===== src/rtl/tm1638_stimulus_pattern.sv =====
// Frame source for a TM1638 driver (FIXED / hex COUNT / WALKing bit / BLINK); frame built STIMUL_CLK_CYCLES_DELAY+1
// falling edges after reset or the previous accept, then held with o_Valid high until a falling edge samples i_Ready.
package tm1638_types;
  typedef logic [7:0][7:0] segments_t;
  typedef logic [7:0]      leds_t;
endpackage

package tm1638_driver_types;
  localparam logic [1:0] MODE_FIXED = 2'd0;
  localparam logic [1:0] MODE_COUNT = 2'd1;
  localparam logic [1:0] MODE_WALK  = 2'd2;
  localparam logic [1:0] MODE_BLINK = 2'd3;
endpackage

module tm1638_stimulus_pattern
  import tm1638_types::*;
  import tm1638_driver_types::*;
#(
  parameter int         STIMUL_CLK_CYCLES_DELAY = 0,
  parameter int         NUM_GRIDS               = 8,
  parameter logic [7:0] SEG                     = 8'h00,
  parameter logic [7:0] LEDS                    = 8'h00
) (
  input  logic       i_Clk,
  input  logic       i_Rst_n,
  input  logic [1:0] i_Mode,
  input  logic       i_Ready,
  output segments_t  o_Segments,
  output leds_t      o_Leds,
  output logic       o_Valid
);

  if (NUM_GRIDS < 1 || NUM_GRIDS > 8) begin : g_bad_num_grids
    $fatal(1, "tm1638_stimulus_pattern: NUM_GRIDS must be in 1..8");
  end

  localparam int         CNT_W     = (NUM_GRIDS < 1) ? 4 : NUM_GRIDS * 4;
  localparam int         POS_MAX   = NUM_GRIDS * 8 - 1;
  localparam int         DLY_W     = $clog2(STIMUL_CLK_CYCLES_DELAY + 2);
  localparam logic [7:0] GRID_MASK = 8'((16'h1 << NUM_GRIDS) - 16'h1);

  localparam logic [0:0] ST_IDLE    = 1'b0;
  localparam logic [0:0] ST_PRESENT = 1'b1;

  logic [0:0]       state;
  logic [DLY_W-1:0] dly_cnt;
  logic [CNT_W-1:0] count;
  logic [5:0]       pos;
  logic             phase_on;
  logic [1:0]       prev_mode;

  logic             mode_change;
  logic [CNT_W-1:0] eff_count;
  logic [5:0]       eff_pos;
  logic             eff_phase;
  logic [31:0]      count32;
  segments_t        frame_seg;
  leds_t            frame_led;

  function automatic logic [7:0] hex_digit(input logic [3:0] nib);
    case (nib)
      4'h0: return 8'h3F;
      4'h1: return 8'h06;
      4'h2: return 8'h5B;
      4'h3: return 8'h4F;
      4'h4: return 8'h66;
      4'h5: return 8'h6D;
      4'h6: return 8'h7D;
      4'h7: return 8'h07;
      4'h8: return 8'h7F;
      4'h9: return 8'h6F;
      4'hA: return 8'h77;
      4'hB: return 8'h7C;
      4'hC: return 8'h39;
      4'hD: return 8'h5E;
      4'hE: return 8'h79;
      default: return 8'h71;
    endcase
  endfunction

  // A mode switch restarts the pattern before the frame is built from it
  assign mode_change = (i_Mode != prev_mode);
  assign eff_count   = mode_change ? '0 : count;
  assign eff_pos     = mode_change ? 6'd0 : pos;
  assign eff_phase   = mode_change ? 1'b1 : phase_on;
  assign count32     = 32'(eff_count);

  always_comb begin
    frame_seg = '0;
    frame_led = '0;
    for (int g = 0; g < 8; g++) begin
      if (g < NUM_GRIDS) begin
        case (i_Mode)
          MODE_FIXED: frame_seg[g] = SEG;
          MODE_COUNT: frame_seg[g] = hex_digit(4'(count32 >> (4 * (NUM_GRIDS - 1 - g))));
          MODE_WALK:  frame_seg[g] = (eff_pos[5:3] == 3'(g)) ? (8'h01 << eff_pos[2:0]) : 8'h00;
          default:    frame_seg[g] = eff_phase ? SEG : 8'h00;
        endcase
      end
    end
    case (i_Mode)
      MODE_FIXED: frame_led = LEDS & GRID_MASK;
      MODE_COUNT: frame_led = count32[7:0] & GRID_MASK;
      MODE_WALK:  frame_led = 8'h01 << eff_pos[5:3];
      default:    frame_led = eff_phase ? (LEDS & GRID_MASK) : 8'h00;
    endcase
  end

  always_ff @(negedge i_Clk or negedge i_Rst_n) begin
    if (!i_Rst_n) begin
      state      <= ST_IDLE;
      dly_cnt    <= '0;
      count      <= '0;
      pos        <= '0;
      phase_on   <= 1'b1;
      prev_mode  <= MODE_FIXED;
      o_Valid    <= 1'b0;
      o_Segments <= '0;
      o_Leds     <= '0;
    end else begin
      case (state)
        ST_IDLE: begin
          if (dly_cnt == DLY_W'(STIMUL_CLK_CYCLES_DELAY)) begin
            state      <= ST_PRESENT;
            dly_cnt    <= '0;
            o_Valid    <= 1'b1;
            o_Segments <= frame_seg;
            o_Leds     <= frame_led;
            prev_mode  <= i_Mode;
            count      <= eff_count;
            pos        <= eff_pos;
            phase_on   <= eff_phase;
          end else begin
            dly_cnt <= dly_cnt + DLY_W'(1);
          end
        end
        default: begin
          if (i_Ready) begin
            state   <= ST_IDLE;
            o_Valid <= 1'b0;
            // Advance the pattern of the frame just accepted
            case (prev_mode)
              MODE_COUNT: count    <= count + CNT_W'(1);
              MODE_WALK:  pos      <= (pos == 6'(POS_MAX)) ? 6'd0 : pos + 6'd1;
              MODE_BLINK: phase_on <= !phase_on;
              default:    ;
            endcase
          end
        end
      endcase
    end
  end

endmodule


===== config.mk =====
export PLATFORM = asap7
export DESIGN_NAME = tm1638_stimulus_pattern
export DESIGN_NICKNAME = d
export VERILOG_FILES = /design/src/rtl/tm1638_stimulus_pattern.sv
export SDC_FILE = /design/constraint.sdc
export NUM_CORES = 1
export LEC_CHECK = 0
export BUFFER_PORTS_ARGS = -buffer_cell BUFx2_ASAP7_75t_R
export CORE_MARGIN = 1.2
export CORE_UTILIZATION = 60
export CORNER = WC
export DETAILED_ROUTE_END_ITERATION = 7
export PLACE_DENSITY = 0.82
export SLEW_MARGIN = 15
export SYNTH_ARGS = -nofsm -noshare
export SYNTH_HDL_FRONTEND = slang
export SYNTH_SLANG_ARGS = --single-unit
export TNS_END_PERCENT = 20

===== constraint.sdc =====
# times in ps, capacitances in fF
create_clock -name i_Clk -period 1206 [get_ports i_Clk]
set_input_delay 180.9 -clock i_Clk [delete_from_list [all_inputs] [get_ports i_Clk]]
set_output_delay 180.9 -clock i_Clk [all_outputs]
set_load 5 [all_outputs]

# Word-level counts from Yosys, hierarchy flattened
# Memories as Yosys holds them, arrays and structs flattened.
# Cells that the tools add are included.
[word_totals]
register_bits = 115
mem_bits_ro = 896
inputBits = 5
output_inout_bits = 73
wordCells = 87
n_memories = 8
[mem_list]
columns = ["name", "words", "width", "rd", "rd_clocked_by_memory_dff", "write_ports", "line_no", "source"]
rows = [
  ["(name not given)", 16, 7, 1, 0, 0, "61", "case (nib)"],
  ["(name not given)", 16, 7, 1, 0, 0, "61", ""],
  ["(name not given)", 16, 7, 1, 0, 0, "61", ""],
  ["(name not given)", 16, 7, 1, 0, 0, "61", ""],
  ["(name not given)", 16, 7, 1, 0, 0, "61", ""],
  ["(name not given)", 16, 7, 1, 0, 0, "61", ""],
  ["2 more memories", "-", "-", "-", "-", "-", "-", ""],
]
[classes]
addsub = 3
eq_ne = 17
shift = 2
mux = 35
bitwise_logic = 2
n_reduce_logical = 5
[ops]
columns = ["op", "count"]
rows = [
  ["32-bit two-way mux", 5],
  ["8-bit one-hot mux with 2 select lines", 9],
  ["8-bit two-way mux", 8],
  ["6-bit two-way mux", 6],
  ["32-bit by 1-bit adder with 32-bit output, second input constant", 1],
  ["1-bit by 3-bit << shifter with 8-bit output, first input constant", 2],
  ["3-bit == test, second input constant", 4],
  ["1-bit two-way mux", 7],
  ["6-bit by 1-bit adder with 6-bit output, second input constant", 1],
  ["3-bit by 2-bit == test with 1-bit output, second input constant", 2],
  ["6-bit == test, second input constant", 1],
  ["3-bit AND reduction", 2],
  ["2-bit by 1-bit == test with 1-bit output, second input constant", 2],
  ["2-bit == test, second input constant", 2],
  ["2-bit by 1-bit != test with 1-bit output, second input constant", 2],
  ["2-bit != test, second input constant", 2],
  ["2-bit AND reduction", 2],
  ["3-bit by 1-bit == test with 1-bit output, second input constant", 1],
  ["3-bit logical NOT", 1],
  ["2-bit != test", 1],
  ["1-bit NOT", 2],
  ["1-bit adder, second input constant", 1],
]

# Depth between registers and ports, before layout
[logic_depth]
depth_word = 5
mapped_depth = 9
ltp_nobuf = 5

==> results by group <==
Status
  – Status: finished, final reports clean

Clock tree
  – H-tree levels: 4
  – Clock-pin transition on the worst setup and hold timing paths: 18 ps
  – Post-CTS sizing: 0
  – Clock Latency Late Sink: 143 ps
  – Maximum root-to-sink buffer count: 2
  – TritonCTS Buffers: 17
  – CTS tree: done
  – Clock tree sinks: 114
  – Clk root buf: BUFx4
  – Post-CTS setup buffer count: 0
  – Hold-fix buffers, CTS: 0

Final layout
  – Finished Layout Cells: 1288
  – Fillcell total: 966
  – Area grow syn2layout: 19.2%
  – Share of cells above drive strength 1: 25.8%
  – ANT cells: 0
  – NumNets Final: 1178
  – Fin area: 140 um2

Timing
  – Slew Limit Fails: 0
  – Worst hold slack: 80.4 ps
  – Clk_skew: 11.6 ps
  – Post-route setup TNS: 0 ps
  – Final setup viols: 0
  – Slew headroom: 23.4%
  – Hold Fails Final Rpt: 0
  – Tightest Pin Transition: 245 ps
  – Unrepaired setup endpoints after global routing: no

Placed design
  – Placed insts: 1143
  – Placed cell area: 127 um2
  – IO Port Bufs: 77
  – GP Congestion: 0.600
  – Post-DP HPWL: 1.87 mm

GRT
  – Global-route wire length before repair: 4.28 mm
  – Vias in the first global route: 8773
  – Gr usage total: 12.4%
  – Grt ovf: 0
  – Largest net degree at the start of global routing: 91

Logic synthesis
  – Post-synthesis cell type count: 32
  – Asr flop ratio synth: 100%
  – Most frequent cells after synthesis: INVx1 (120), DFFASRHQNx1 (114), AO21x1 (95)
  – Main synth FF type: DFFASRHQNx1
  – Most common cell in the synthesized netlist: INVx1
  – Synth top area share: 36.9%
  – Post-synthesis sequential area ratio: 36.9%
  – Syn Inst Count: 904
  – Synthesized area per cell: 0.130 um2
  – Flops & latches, synth: 114
  – YS warnings: 1
  – Post-Syn Area: 117 um2
  – Top cell type by total area after synthesis: DFFASRHQNx1
  – Top post-synthesis cells by area: DFFASRHQNx1 (37%), AO21x1 (7.1%), OA21x2 (5.2%)

Setup path
  – CP endpoint kind: output port
  – Crit start category: flop
  – CP max FO: 2
  – Worst r2r src: state$_DFF_NN0_
  – WP data required: 1025 ps
  – Critical Path AT: 921 ps
  – WS Path Type: flop to output port
  – FF-to-FF End: count[22]$_DFFE_NN0P_
  – Reg-to-reg slack, setup: 567 ps
  – R2r worst-path depth: 6

Min path
  – Hold path startpoint: o_Segments[63]$_DFFE_NN0P_
  – Worst Hold Endpoint: o_Segments[63]$_DFFE_NN0P_
  – Tightest Hold Check Type: flop to flop
  – Worst hold stages: 1

Floorplanning
  – Die H: 16.4 um
  – Starting Density: 61.3%
  – Core Rows: 51
  – Die ar.: 268 um2
  – Die X: 16.4 um
  – Core Area: 191 um2
  – Top Ports: 78

Route
  – Via total after detailed routing: 9882
  – Via density: 7.67
  – First-pass detailed-route iteration total: 4
  – Antenna viol nets, final: 0
  – DRC: 0
  – First-iteration detailed-routing DRC count: 308
  – Final wirelength: 2.76 mm
  – Wirelength per Cell: 2.14 um

Power
  – PD cells: 2320 nW/um2
  – Static Leak: 1470 nW
  – Maximum VDD drop: 1050 uV
  – Total chip power: 0.324 mW

Run
  – Max_cap viols: 0
==> placed cells by master (no fill, tap or decap), types with 5 or more instances in the layout <==
cell / n
OR4x1: 28
AO32x1: 12
OA211x2: 33
OA21x2: 60
BUFx24: 5
NOR2x1: 35
BUFx2: 95
AO22x1: 17
AOI21x1: 22
BUFx10: 18
BUFx3: 6
OAI22x1: 12
MAJx2: 8
OR5x1: 7
AO221x1: 17
BUFx6f: 7
TIEHIx1: 114
INVx1: 233
NOR3x1: 6
OAI21x1: 23
AND3x1: 22
AND2x2: 34
DFFASRHQNx1: 114
XNOR2x2: 11
AND4x1: 7
OR3x1: 53
NAND2x1: 24
AO21x1: 95
AOI22x1: 36
OR2x2: 13
==> state kept, by name (all words and copies together), names as in the netlist <==
register	count
count	32
o_Leds	8
o_Segments	64
o_Valid	1
pos	6
prev_mode	2
state	1
==> report_power, final <==
part	total [mW]	switching (mW)	internal [mW]
combinational	0.0710	0.0438	0.0262
clock	0.167	0.0670	0.100
sequential	0.0855	0.00967	0.0756
==> worst max-delay path by stage <==
stage / startpoint / end / slack, ps / depth (start not counted)
after global routing: o_Segments[11]$_DFFE_NN0P_ / o_Segments[11] / 94 / 2
after CTS: o_Segments[13]$_DFFE_NN0P_ / o_Segments[13] / 104 / 2
after floorplan: i_Mode[0] / o_Segments[17]$_DFFE_NN0P_ / 75 / 7
final: o_Segments[10]$_DFFE_NN0P_ / o_Segments[10] / 105 / 2
after detailed placement: i_Mode[0] / o_Segments[62]$_DFFE_NN0P_ / 15 / 7
after global placement: i_Mode[0] / o_Segments[62]$_DFFE_NN0P_ / 17 / 7
==> layout make-up <==
cell class                 instances  area, um2  area share [%]
tap                              102       2.97            2.13
clock buffer                      24       5.96            4.27
tie                              114       4.99            3.57
clock inverter                   122       6.40            4.59
multi-input combinational        584       62.1            44.5
inverter                         119       5.25            3.76
timing repair buffer             109       8.59            6.16
sequential                       114       43.2            31.0
==> kinds of logic after synthesis <==
| family | synth area share [%] |
|---|---|
| AOI/OAI and AO/OA | 32.5 |
| xor gates and xnor gates | 1.51 |
| adders and majority gates | 0.897 |
| buffers and inverters | 9.98 |
| DFF | 36.9 |
| other | 0.0374 |
| and+or+nand+nor | 18.2 |
==> worst max-delay path, stage by stage, from the launching register on <==
cell,delay [ps]
DFFASRHQNx1,108
INVx1,22
BUFx2,44
==> per-stage QoR <==
step,utilization (%),worst slack (ps)
floorplan,-,74.8
detailed placement,66.6,15.0
CTS,73.0,104
global route,73.0,94.1
finish,73.0,105
global placement,66.6,17.1
==> metal layers <==
metal	up-vias	routed length (um)	track usage [%]
M1	3621	-	-
M2	5198	877	27.8
M5	0	84	3.87
M3	923	1330	23.7
M6	0	0	0
M7	-	0	0
M4	140	462	5.62
Note: power is estimated with default switching activity, not from simulation.
